==> src/rtl/ld_buffer.sv <==
// rtl/ld_buffer.sv - load-data buffer between the vector AGU and the lane, with credit-based stall.
module ld_buffer #(
  parameter int DATA_W = 32,
  parameter int ADDR_W = 16,
  parameter int DEPTH  = 8
) (
  input  logic              clock,
  input  logic              reset,
  input  logic              I_Req,
  input  logic [ADDR_W-1:0] I_Address,
  input  logic              I_End_Access,
  output logic              O_Stall,
  output logic              O_Mem_Req,
  output logic [ADDR_W-1:0] O_Mem_Addr,
  input  logic              I_Mem_Rd_Valid,
  input  logic [DATA_W-1:0] I_Mem_Rd_Data,
  output logic              O_Valid,
  output logic [DATA_W-1:0] O_Data,
  input  logic              I_Ready,
  output logic              O_Done,
  output logic              O_Error
);

  localparam int CW = $clog2(DEPTH + 1);
  localparam int PW = $clog2(DEPTH);

  typedef enum logic [1:0] {S_IDLE, S_ACTIVE, S_DRAIN} state_t;

  state_t            state_q, state_d;
  logic [CW-1:0]     credit_q, credit_d;
  logic [CW-1:0]     out_q, out_d;
  logic [CW-1:0]     count_q, count_d;
  logic [PW-1:0]     wr_ptr_q, rd_ptr_q;
  logic [DATA_W-1:0] fifo_q [DEPTH];
  logic              mem_req_q;
  logic [ADDR_W-1:0] mem_addr_q;
  logic              error_q, error_d;
  logic              done;
  logic              stall, empty, accept, pop, push;

  // Credits reserve a FIFO slot at Accept, so the stall never depends on I_Req.
  assign stall  = (credit_q == CW'(DEPTH));
  assign empty  = (count_q == '0);
  assign accept = I_Req & ~stall;
  assign pop    = ~empty & I_Ready;
  assign push   = I_Mem_Rd_Valid & (out_q != '0);

  always_comb begin
    credit_d = credit_q;
    if (accept && !pop)      credit_d = credit_q + 1'b1;
    else if (!accept && pop) credit_d = credit_q - 1'b1;

    out_d = out_q;
    if (mem_req_q && !push)      out_d = out_q + 1'b1;
    else if (!mem_req_q && push) out_d = out_q - 1'b1;

    count_d = count_q;
    if (push && !pop)      count_d = count_q + 1'b1;
    else if (!push && pop) count_d = count_q - 1'b1;
  end

  always_comb begin
    state_d = state_q;
    done    = 1'b0;
    case (state_q)
      S_IDLE: begin
        if (I_End_Access) state_d = S_DRAIN;
        else if (accept)  state_d = S_ACTIVE;
      end
      S_ACTIVE: begin
        if (I_End_Access) state_d = S_DRAIN;
      end
      S_DRAIN: begin
        if (credit_q == '0 && out_q == '0) begin
          state_d = S_IDLE;
          done    = 1'b1;
        end
      end
      default: state_d = S_IDLE;
    endcase
  end

  assign error_d = error_q
                 | (I_Req & stall)
                 | (I_Mem_Rd_Valid & (out_q == '0))
                 | (accept & (state_q == S_DRAIN));

  always_ff @(posedge clock or negedge reset) begin
    if (!reset) begin
      state_q    <= S_IDLE;
      credit_q   <= '0;
      out_q      <= '0;
      count_q    <= '0;
      wr_ptr_q   <= '0;
      rd_ptr_q   <= '0;
      mem_req_q  <= 1'b0;
      mem_addr_q <= '0;
      error_q    <= 1'b0;
    end else begin
      state_q   <= state_d;
      credit_q  <= credit_d;
      out_q     <= out_d;
      count_q   <= count_d;
      mem_req_q <= accept;
      error_q   <= error_d;
      if (accept) mem_addr_q <= I_Address;
      if (push)   wr_ptr_q   <= wr_ptr_q + 1'b1;
      if (pop)    rd_ptr_q   <= rd_ptr_q + 1'b1;
    end
  end

  // Data array is deliberately left out of reset.
  always_ff @(posedge clock) begin
    if (push) fifo_q[wr_ptr_q] <= I_Mem_Rd_Data;
  end

  assign O_Stall    = stall;
  assign O_Mem_Req  = mem_req_q;
  assign O_Mem_Addr = mem_addr_q;
  assign O_Valid    = ~empty;
  assign O_Data     = empty ? '0 : fifo_q[rd_ptr_q];
  assign O_Done     = done;
  assign O_Error    = error_q;

endmodule
==> config.mk <==
export PLATFORM = ihp-sg13g2
export DESIGN_NAME = ld_buffer
export DESIGN_NICKNAME = d
export VERILOG_FILES = /design/src/rtl/ld_buffer.sv
export SDC_FILE = /design/constraint.sdc
export NUM_CORES = 1
export LEC_CHECK = 0
export ABC_CLOCK_PERIOD_IN_PS = 1400
export BUFFER_PORTS_ARGS = -buffer_cell sg13g2_buf_4
export CAP_MARGIN = 10
export CORE_ASPECT_RATIO = 0.8
export CORE_MARGIN = 20
export CORE_UTILIZATION = 50
export DETAILED_ROUTE_END_ITERATION = 8
export HOLD_SLACK_MARGIN = 0.03
export PLACE_DENSITY = 0.77
export SYNTH_ARGS = -nofsm -noshare
export SYNTH_HDL_FRONTEND = slang
export SYNTH_SLANG_ARGS = --single-unit
==> constraint.sdc <==
create_clock -name clock -period 1.4 [get_ports clock]
set_input_delay 0.07 -clock clock [delete_from_list [all_inputs] [get_ports clock]]
set_output_delay 0.07 -clock clock [all_outputs]
set_load 0.01 [all_outputs]
==> metrics.md, run 1 <==
| Metric | Value |
|---|---|
| Status | complete, no violations |
| Period utilisation layout | 99.04% |
| Most common cell on crit path | buf_4 |
| Via/cell ratio | 5.832 |
| Leak Pwr | 1379 nW |
| Metal4 Routed Length | 655 um |
| Slowest-stage cell, CP | dfrbpq_1 |
| Layout cell share with drive strength beyond 1 | 17.91% |
| Post-route ant nets | 0 |
| All-layer global routing usage | 8.175% |
| Yosys top cell area share | 57.63% |
| # DRC | 0 |
| Slew HR | 86.39% |
| #FFs+latches synth | 294 |
| Post-Syn Area per Cell | 26.53 um2 |
| Final-report setup violation count | 0 |
| Worst vdd ir | 0.01701 V |
| Pwr Density | 1158 nW/um2 |
| Clk pwr share | 19.3% |
| Final Hold Fails | 0 |
| WS Path Type | reg2out |
| Worst-path clk slew | 0.03 ns |
| Slew @ Worst Pin | 0.3412 ns |
| RSZ-0062 raised after global routing | yes |
| Pre-CTS setup slack | 0.02844 ns |
| P_sw | 8.062 mW |
| Antenna diodes | 0 |
| Site Rows | 52 |
| Reg power frac | 50.4% |
| Dpl hpwl | 31.29 mm |
| Fillers | 2137 |
| Worst Setup Start Kind | flop |
| Synth cell types | 34 |
| Layout area overhead | 26.03% |
| Comb pwr share | 30.3% |
| Router iterations before antenna repair | 4 |
| Area after DPL | 28350 um2 |
| Register area share after synthesis | 57.63% |
| CTS Sinks | 294 |
| Max H-tree Level | 3 |
| Metal2 Wirelength | 23.82 mm |
| Area contributors post-synth | dfrbpq_1 (58%), mux2_1 (20%), mux4_1 (9.8%), buf_8 (2.2%), buf_1 (1.7%) |
| DR iter-0 viols | 323 |
| Synth Flop Type | dfrbpq_1 |
| Worst path max stage delay | 0.22 ns |
| Area of the multi-input gates | 9339 um2 |
| Synthesized area | 24990 um2 |
| Via Count | 8270 |
| Synth warnings | 1 |
| Critical Path Start | rd_ptr_q[2]$_DFFE_PN0P_ |
| CTS tree | done |
| Worst hold start | state_q[1]$_DFFE_PN0P_ |
| Initial antenna violation count | 0 |
| CP required | 1.33 ns |
| RR Startpoint | out_q[3]$_DFFE_PN0P_ |
| CP max FO | 8 |
| Syn Inst Count | 942 |
| Max-slew violations | 0 |
| Clock root buffer | buf_8 |
| Max clock buf depth | 3 |
| Core area | 49060 um2 |
| Critical path depth | 6 |
| Final hold slack | 0.2782 ns |
| GPL Wtd Cong | 0.4888 |
| Top-Level Pins | 107 |
| Family with the most delay on the worst path | buffers and inverters |
| TritonCTS Buffers | 46 |
| GRT overflow | 0 |
| Largest net degree at the start of global routing | 9 |
| Switching share of power | 22.10% |
| Number of max-cap violations | 0 |
| Min-delay worst type | reg2reg |
| Final #Nets | 1470 |
| Initial Util | 50.94% |
| Maximum clock rate | 0.7212 GHz |
| Max-fanout violation count | 0 |
| FF-to-FF End | fifo_q[1][0]$_DFFE_PP_ |
| Tapcell Cnt | 0 |
| Drt total wl | 43.74 mm |
| Worst setup margin | 0.01344 ns |
| WL per Instance | 30.85 um |
| Die X | 290.0 um |
| Metal3 wire length | 19.27 mm |
| Via count of the first global-routing pass | 9160 |
| Clock latency on the worst-skew pair | 0.31 ns |
| Post-route cell area | 31500 um2 |
| Worst path bufs/invs | 3 |
| Global-route wire length before repair | 67.26 mm |
| IO Port Bufs | 106 |
| Highest Signal Layer | Metal4 |
| Clock Skew | 0.004280 ns |
| Total power | 36.48 mW |
| End point of the critical path | O_Data[10] |
| Tmin final | 1.387 ns |
| Reg2reg setup slack | 0.06 ns |
| Die Footprint | 69580 um2 |
| Critical Path AT | 1.32 ns |
| Height of the die | 240.0 um |
| Crit path cell chain | buf_1 -> buf_4 -> mux4_1 -> nand2b_1 -> a21oi_2 -> buf_4 |
| Top cell type by total area after synthesis | dfrbpq_1 |
| Internal power | 28.42 mW |
| Crit end category | output pin |
| Seq. cell area | 14410 um2 |
| Reg2Reg Depth | 9 |
-- sequential cells by signal (all words and copies together), names as in the netlist --
signal,count
rd_ptr_q,3
O_Error,1
credit_q,4
fifo_q,256
count_q,4
O_Mem_Req,1
state_q,2
O_Mem_Addr,16
out_q,4
wr_ptr_q,3
-- logic make-up after synthesis --
logic type | Yosys count | synth area share (%)
flip-flops | 294 | 57.63
AND/OR/NAND/NOR | 136 | 5.009
multiplexers | 336 | 29.52
buffers and inverters | 110 | 5.104
XOR/XNOR | 12 | 0.6970
AO/OA/AOI/OAI | 53 | 2.011
other | 1 | 0.02904
-- worst min path at each step --
stage,end,slack [ns],depth (start not counted)
floorplan,state_q[0]$_DFFE_PN0P_,0.13,1
global placement,state_q[0]$_DFFE_PN0P_,0.21,2
detailed placement,state_q[0]$_DFFE_PN0P_,0.22,2
CTS,state_q[0]$_DFFE_PN0P_,0.27,3
global route,state_q[0]$_DFFE_PN0P_,0.26,3
finish,state_q[0]$_DFFE_PN0P_,0.28,1
-- power groups by stage --
stage | Sequential (mW) | Combinational, mW | Clock [mW]
2_1_floorplan | 17.8 | 7.94 | 0
3_3_place_gp | 18.4 | 10.5 | 0
3_5_place_dp | 18.5 | 10.7 | 0
4_1_cts | 18.4 | 11.1 | 7.10
5_1_grt | 18.7 | 11.9 | 7.38
6_report | 18.4 | 11.0 | 7.04
-- per-stage QoR --
step | setup TNS, ns | util, % | instances
4_1_cts | -0.004441 | 63.99 | 1414
3_5_place_dp | 0 | 57.78 | 1309
6_report | 0 | 64.20 | 1418
2_1_floorplan | 0 | - | 1197
5_1_grt | -1.289 | 64.20 | 1418
3_3_place_gp | 0 | 57.78 | 1309
-- cells in the final DEF, fill, tap and decap left out, types with 3 or more instances in the layout --
master         instances
a21oi_1               37
a21oi_2                3
a221oi_1               3
buf_1                 36
buf_16                41
buf_2                 33
buf_4                130
buf_8                 28
dfrbpq_1             290
dfrbpq_2               4
dlygate4sd3_1         53
inv_1                  9
mux2_1               270
mux4_1                64
nand2_1               39
nand2b_1              39
nand3_1                6
nor2_1                11
nor2_2                 4
nor2b_1                6
nor3_1                 6
nor3_2                 3
nor4_1                 5
nor4_2                 3
o21ai_1                8
or3_1                  3
tiehi                256
xnor2_1               12
-- worst register-to-register path, delay by kind of cell (launching register included) --
| kind | cells | stage delay, ns |
|---|---|---|
| buf+inv | 4 | 0.45 |
| flops | 1 | 0.21 |
| mux | 1 | 0.17 |
| simple gates | 4 | 0.39 |
-- Yosys cell counts (9+ instances only) --
cell type	count
a21oi_1	40
buf_1	57
buf_2	12
buf_8	23
dfrbpq_1	294
inv_1	9
mux2_1	270
mux4_1	64
nand2_1	39
nand2b_1	40
nor2_1	11
xnor2_1	12
-- area by class of cell --
cell class	count	area share (%)
tie	256	5.899
timing repair buffer	272	12.09
sequential	294	45.75
clock buffer	49	6.435
inverter	9	0.1555
clock inverter	1	0.02304
multi-input combinational	537	29.65
-- what timing repair did --
item,4_1_cts,5_1_grt
hold buffers,53,0
hold endpoints to repair,282,0
setup buffers,2,4
endpoints found under the setup margin,32,99
pin swaps,0,2
gates resized for setup,27,17
-- metal layers --
layer	GRT usage (%)	vias up
Metal1	-	4378
Metal2	20.35	3793
Metal3	13.11	99
Metal4	0	0
Metal5	0	-
Note: power is estimated with default switching activity, not from simulation.
==> run 2: changes to the inputs <==
--- a/config.mk
+++ b/config.mk
@@ -8,12 +8,14 @@
 export ABC_CLOCK_PERIOD_IN_PS = 1400
 export BUFFER_PORTS_ARGS = -buffer_cell sg13g2_buf_4
 export CAP_MARGIN = 10
+export CELL_PAD_IN_SITES_DETAIL_PLACEMENT = 0
+export CELL_PAD_IN_SITES_GLOBAL_PLACEMENT = 1
 export CORE_ASPECT_RATIO = 0.8
 export CORE_MARGIN = 20
 export CORE_UTILIZATION = 50
 export DETAILED_ROUTE_END_ITERATION = 8
 export HOLD_SLACK_MARGIN = 0.03
-export PLACE_DENSITY = 0.77
+export PLACE_DENSITY = 0.86
 export SYNTH_ARGS = -nofsm -noshare
 export SYNTH_HDL_FRONTEND = slang
 export SYNTH_SLANG_ARGS = --single-unit
==> run 2 against run 1 <==
Sequential power is essentially flat. Setup slack gained 0.029 ns. Clock skew hardly changed. Critical path type is now reg2reg. Global-route usage decreased by 0.37 points. Register-to-register slack got worse by 0.02 ns. Non-clock buffer count grew 3. Utilization up 0.40 points. Via count is 2.7% lower. Wire length decreased by 5.3%.
==> metrics.md, run 2 (synthesized netlist as in run 1, its figures left out) <==
| Metric | Value |
|---|---|
| Max-slew violations | 0 |
| Number of max-cap violations | 0 |
| Setup TNS | 0 ns |
| Max reg flops | 256 |
| Dpl hpwl | 30.39 mm |
| Tapcell Cnt | 0 |
| GPL Wtd Cong | 0.4940 |
| Most frequent cells in the layout | dfrbpq_1 (291), mux2_1 (270), tiehi (256) |
| Global-route wire length before repair | 64.78 mm |
| Worst-path clk slew | 0.03 ns |
| Largest Register | fifo_q |
| Pwr Density | 1154 nW/um2 |
| Worst Setup Start Kind | flop |
| Via Count | 8046 |
| Final hold slack | 0.2752 ns |
| FF-to-FF End | fifo_q[1][5]$_DFFE_PP_ |
| RR Startpoint | out_q[3]$_DFFE_PN0P_ |
| Initial antenna violation count | 0 |
| Die X | 290.0 um |
| Height of the die | 240.0 um |
| All-layer global routing usage | 7.808% |
| Reg2reg setup slack | 0.04 ns |
| CP max FO | 8 |
| Router iterations before antenna repair | 4 |
| Most common cell after layout, fill and taps aside | dfrbpq_1 |
| TritonCTS Buffers | 46 |
| Period utilisation layout | 96.96% |
| Die Footprint | 69580 um2 |
| Leak Pwr | 1366 nW |
| Final-report setup violation count | 0 |
| Via/cell ratio | 5.662 |
| Clock Skew | 0.004242 ns |
| CTS Sinks | 294 |
| Min-delay worst type | reg2reg |
| Clock root buffer | buf_8 |
| Status | complete, no violations |
| P_sw | 7.935 mW |
| GRT overflow | 0 |
| Post-route ant nets | 0 |
| Final #Nets | 1473 |
| CP required | 1.58 ns |
| Tmin final | 1.357 ns |
| WL per Instance | 29.14 um |
| Antenna diodes | 0 |
| Critical Path Start | out_q[3]$_DFFE_PN0P_ |
| Max-fanout violation count | 0 |
| DR iter-0 viols | 303 |
| # DRC | 0 |
| Comb pwr share | 30.6% |
| End point of the critical path | fifo_q[1][5]$_DFFE_PP_ |
| Top-Level Pins | 107 |
| WS Path Type | reg2reg |
| Maximum clock rate | 0.7367 GHz |
| Site Rows | 52 |
| Drt total wl | 41.41 mm |
| Largest net degree at the start of global routing | 9 |
| Clk pwr share | 19.2% |
| Core area | 49060 um2 |
| RSZ-0062 raised after global routing | yes |
| Clock latency on the worst-skew pair | 0.31 ns |
| Crit end category | flop |
| Layout area overhead | 26.81% |
| Reg2Reg Depth | 8 |
| Max H-tree Level | 3 |
| Switching share of power | 21.70% |
| Reg power frac | 50.2% |
| Internal power | 28.64 mW |
| Slew @ Worst Pin | 0.3516 ns |
| IO Port Bufs | 106 |
| Final Hold Fails | 0 |
| Layout cell share with drive strength beyond 1 | 17.95% |
| Critical Path AT | 1.54 ns |
| Worst vdd ir | 0.01173 V |
| Max clock buf depth | 3 |
| Slew HR | 85.98% |
| Initial Util | 50.94% |
| Via count of the first global-routing pass | 9234 |
| CTS tree | done |
==> run 2: cell count changes in the layout (fill, tap and decap cells not counted) <==
cell,change
a21oi_1,-4
a21oi_2,+4
buf_1,+6
buf_16,-1
buf_2,-12
buf_4,-5
buf_8,+15
dfrbpq_1,+1
dfrbpq_2,-1
nand2b_1,-1
nand2b_2,+1
==> run 2: metal layers <==
layer / track usage (%) / vias up / wire, um
Metal1: - / 4386 / -
Metal2: 18.22 / 3625 / 22180
Metal3: 13.48 / 35 / 19100
Metal4: 0 / 0 / 137
Metal5: 0 / - / 0
==> run 2: worst min path at each step <==
| stage | start | end | slack (ns) | cells past startpoint |
|---|---|---|---|---|
| after floorplan | I_End_Access | state_q[0]$_DFFE_PN0P_ | 0.13 | 1 |
| after global placement | I_End_Access | state_q[0]$_DFFE_PN0P_ | 0.21 | 2 |
| after detailed placement | I_End_Access | state_q[0]$_DFFE_PN0P_ | 0.21 | 2 |
| after CTS | I_End_Access | state_q[0]$_DFFE_PN0P_ | 0.25 | 3 |
| after global routing | I_End_Access | state_q[0]$_DFFE_PN0P_ | 0.25 | 3 |
| final | state_q[1]$_DFFE_PN0P_ | state_q[0]$_DFFE_PN0P_ | 0.28 | 1 |
==> run 2: critical path, stage by stage, from the launching register on <==
cell and delay (ns):
dfrbpq_1 0.22, nor4_2 0.07, buf_1 0.10, nor2_2 0.12
nand2_2 0.12, nor3_2 0.12, buf_8 0.12, buf_2 0.17
mux2_1 0.20
==> run 2: cell type report <==
cell class	count	area [um2]
multi-input combinational	537	9366
clock inverter	1	7.258
clock buffer	49	2027
sequential	294	14410
tie	256	1858
fill	2164	17370
inverter	9	48.99
timing repair buffer	275	3977
==> run 2: timing repair <==
item                                    in CTS  in global routing
endpoints found under the hold margin      281                  0
setup buffers                                4                  4
hold buffers                                53                  0
endpoints found under the setup margin      30                113
pin swaps                                    1                  4
gates resized for setup                     24                 38
==> run 2: power groups by stage <==
stage	registers, mW	logic (mW)	clock network (mW)
global route	18.7	12.1	7.39
CTS	18.4	11.1	7.09
global placement	18.4	10.5	0
detailed placement	18.5	10.7	0
finish	18.4	11.2	7.02
floorplan	17.8	7.94	0
==> run 2: metrics by stage <==
| stage | area [um2] | power (mW) | instances | utilization [%] | setup slack, ns |
|---|---|---|---|---|---|
| after global routing | 31690 | 38.19 | 1421 | 64.60 | -0.01385 |
| after floorplan | 26840 | 25.71 | 1197 | - | 0.1052 |
| after detailed placement | 28380 | 29.13 | 1310 | 57.86 | 0.008858 |
| final | 31690 | 36.57 | 1421 | 64.60 | 0.04255 |
| after global placement | 28380 | 28.88 | 1310 | 57.86 | 0.05620 |
| after CTS | 31460 | 36.56 | 1417 | 64.13 | 0.01031 |
==> run 3: changes to the inputs <==
--- a/config.mk
+++ b/config.mk
@@ -16,6 +16,7 @@
 export DETAILED_ROUTE_END_ITERATION = 8
 export HOLD_SLACK_MARGIN = 0.03
 export PLACE_DENSITY = 0.86
+export RECOVER_POWER = 50
 export SYNTH_ARGS = -nofsm -noshare
 export SYNTH_HDL_FRONTEND = slang
 export SYNTH_SLANG_ARGS = --single-unit
==> run 3 against run 2 <==
Sequential power about the same. Final area decreased by 0.25%. Die area stayed put. Setup slack better by 0.0015 ns. First-iteration DRC count up 4.6%. Register-to-register slack about the same. Critical path depth is the same. Power fell by 0.15%. Sequential share of layout area increased by 0.11 points. Global-route usage unchanged. Fmax rose by 0.11%. Utilization shrank 0.16 points. Critical path type unchanged. Critical endpoint unchanged. Largest power group unchanged. Highest routed layer unchanged.
==> metrics.md, run 3 (synthesized netlist as in run 1, its figures left out) <==
| Metric | Value |
|---|---|
| Number of max-cap violations | 0 |
| Global-route wire length before repair | 64.78 mm |
| Post-route ant nets | 0 |
| Top-Level Pins | 107 |
| Largest net degree at the start of global routing | 9 |
| Max H-tree Level | 3 |
| Largest Register | fifo_q |
| Setup TNS | 0 ns |
| Final Hold Fails | 0 |
| Site Rows | 52 |
| Most frequent cells in the layout | dfrbpq_1 (291), mux2_1 (270), tiehi (256) |
| Die Footprint | 69580 um2 |
| Layout cell share with drive strength beyond 1 | 16.61% |
| Worst hold start | state_q[1]$_DFFE_PN0P_ |
| Clock latency on the worst-skew pair | 0.31 ns |
| Layout area overhead | 26.49% |
| Height of the die | 240.0 um |
| Final hold slack | 0.2766 ns |
| CTS tree | done |
| Metal4 Routed Length | 136 um |
| WL per Instance | 29.15 um |
| Reg2reg setup slack | 0.04 ns |
| Final #Nets | 1473 |
| GRT overflow | 0 |
| Tmin final | 1.356 ns |
| CP max FO | 8 |
| CTS Sinks | 294 |
| Min-delay worst type | reg2reg |
| Reg2Reg Depth | 8 |
| WS Path Type | reg2reg |
| Worst setup margin | 0.04408 ns |
| Dpl hpwl | 30.39 mm |
| Worst Setup Start Kind | flop |
| WHS Endpoint | state_q[0]$_DFFE_PN0P_ |
| Via count of the first global-routing pass | 9234 |
| Period utilisation layout | 96.85% |
| Leak Pwr | 1367 nW |
| FF-to-FF End | fifo_q[1][5]$_DFFE_PP_ |
| Crit end category | flop |
| Antenna diodes | 0 |
| Critical Path AT | 1.54 ns |
| Max-fanout violation count | 0 |
| Final-report setup violation count | 0 |
| Metal2 Wirelength | 22.23 mm |
| Metal3 wire length | 19.06 mm |
| # DRC | 0 |
| Clock root buffer | buf_8 |
| Clock Skew | 0.004920 ns |
| Post-Place Cells | 1310 |
| RSZ-0062 raised after global routing | yes |
| Via/cell ratio | 5.666 |
| Core area | 49060 um2 |
| Slew HR | 86.22% |
| Slew @ Worst Pin | 0.3456 ns |
| Pre-CTS setup slack | 0.008858 ns |
| GPL Wtd Cong | 0.4940 |
| Status | complete, no violations |
| Fin cells | 1421 |
| Max-slew violations | 0 |
| Most common cell after layout, fill and taps aside | dfrbpq_1 |
| CP required | 1.58 ns |
| Worst vdd ir | 0.01173 V |
| DR iter-0 viols | 317 |
| Max clock buf depth | 3 |
| Fillers | 2173 |
| Max reg flops | 256 |
| Via Count | 8051 |
| Seq. cell area | 14410 um2 |
| TritonCTS Buffers | 46 |
| Die X | 290.0 um |
| Drt total wl | 41.43 mm |
| Tapcell Cnt | 0 |
| Worst-path clk slew | 0.03 ns |
| Worst Hold Path Cells | 1 |
| Initial Util | 50.94% |
| IO Port Bufs | 106 |
| Initial antenna violation count | 0 |
| RR Startpoint | out_q[3]$_DFFE_PN0P_ |
| Pwr Density | 1155 nW/um2 |
| All-layer global routing usage | 7.808% |
| Maximum clock rate | 0.7375 GHz |
| Router iterations before antenna repair | 4 |
| Area of the multi-input gates | 9366 um2 |
==> run 3: changes by cell type in the layout (fill, tap and decap cells not counted), sizes merged <==
cell | previous run | this run
buf | 271 | 263
dlygate4sd2 | 0 | 8
==> run 3: repair_timing <==
item | 4_1_cts | 5_1_grt
resized for setup | 24 | 38
hold endpoints to repair | 281 | 0
pin swaps | 1 | 4
setup buffers | 4 | 4
endpoints found under the setup margin | 30 | 113
hold buffers | 53 | 0
==> run 3: metrics by stage <==
stage               instance area, um2  util [%]  total power, mW
global route                     31610     64.43            38.14
finish                           31610     64.43            36.52
global placement                 28380     57.86            28.88
floorplan                        26840         -            25.71
detailed placement               28380     57.86            29.13
CTS                              31460     64.13            36.56
==> run 3: area by class of cell <==
type	instances	area share, %
Clock buffer	49	6.411
Timing Repair Buffer	275	12.33
Inverter	9	0.1550
Tie cell	256	5.877
Multi-Input combinational cell	537	29.63
Clock inverter	1	0.02296
Sequential cell	294	45.58
==> run 3: power breakdown <==
| group | internal (mW) | switching (mW) |
|---|---|---|
| clock network | 4.61 | 2.41 |
| logic | 7.12 | 4.03 |
| registers | 16.9 | 1.48 |
==> run 3: worst max path at each step <==
stage	start	endpoint	slack, ns	cells after the start
3_5_place_dp	out_q[3]$_DFFE_PN0P_	fifo_q[7][20]$_DFFE_PP_	0.009	7
2_1_floorplan	out_q[0]$_DFFE_PN0P_	fifo_q[0][10]$_DFFE_PP_	0.11	8
3_3_place_gp	out_q[3]$_DFFE_PN0P_	fifo_q[5][29]$_DFFE_PP_	0.06	8
5_1_grt	out_q[3]$_DFFE_PN0P_	fifo_q[1][18]$_DFFE_PP_	-0.01	8
4_1_cts	out_q[3]$_DFFE_PN0P_	fifo_q[5][17]$_DFFE_PP_	0.01	8
6_report	out_q[3]$_DFFE_PN0P_	fifo_q[1][5]$_DFFE_PP_	0.04	8
==> run 3: worst max-delay path: stages, from the launching register on <==
cell	delay (ns)
dfrbpq_1	0.22
nor4_2	0.07
buf_1	0.10
nor2_2	0.12
nand2_2	0.12
nor3_2	0.12
buf_8	0.12
buf_2	0.17
mux2_1	0.20
==> run 3: metal layers <==
layer	global-route usage, %	up-vias	share of wire, %
Metal2	18.22	3631	54
Metal4	0	0	0.33
Metal3	13.48	37	46
Metal1	-	4383	-
Metal5	0	-	0
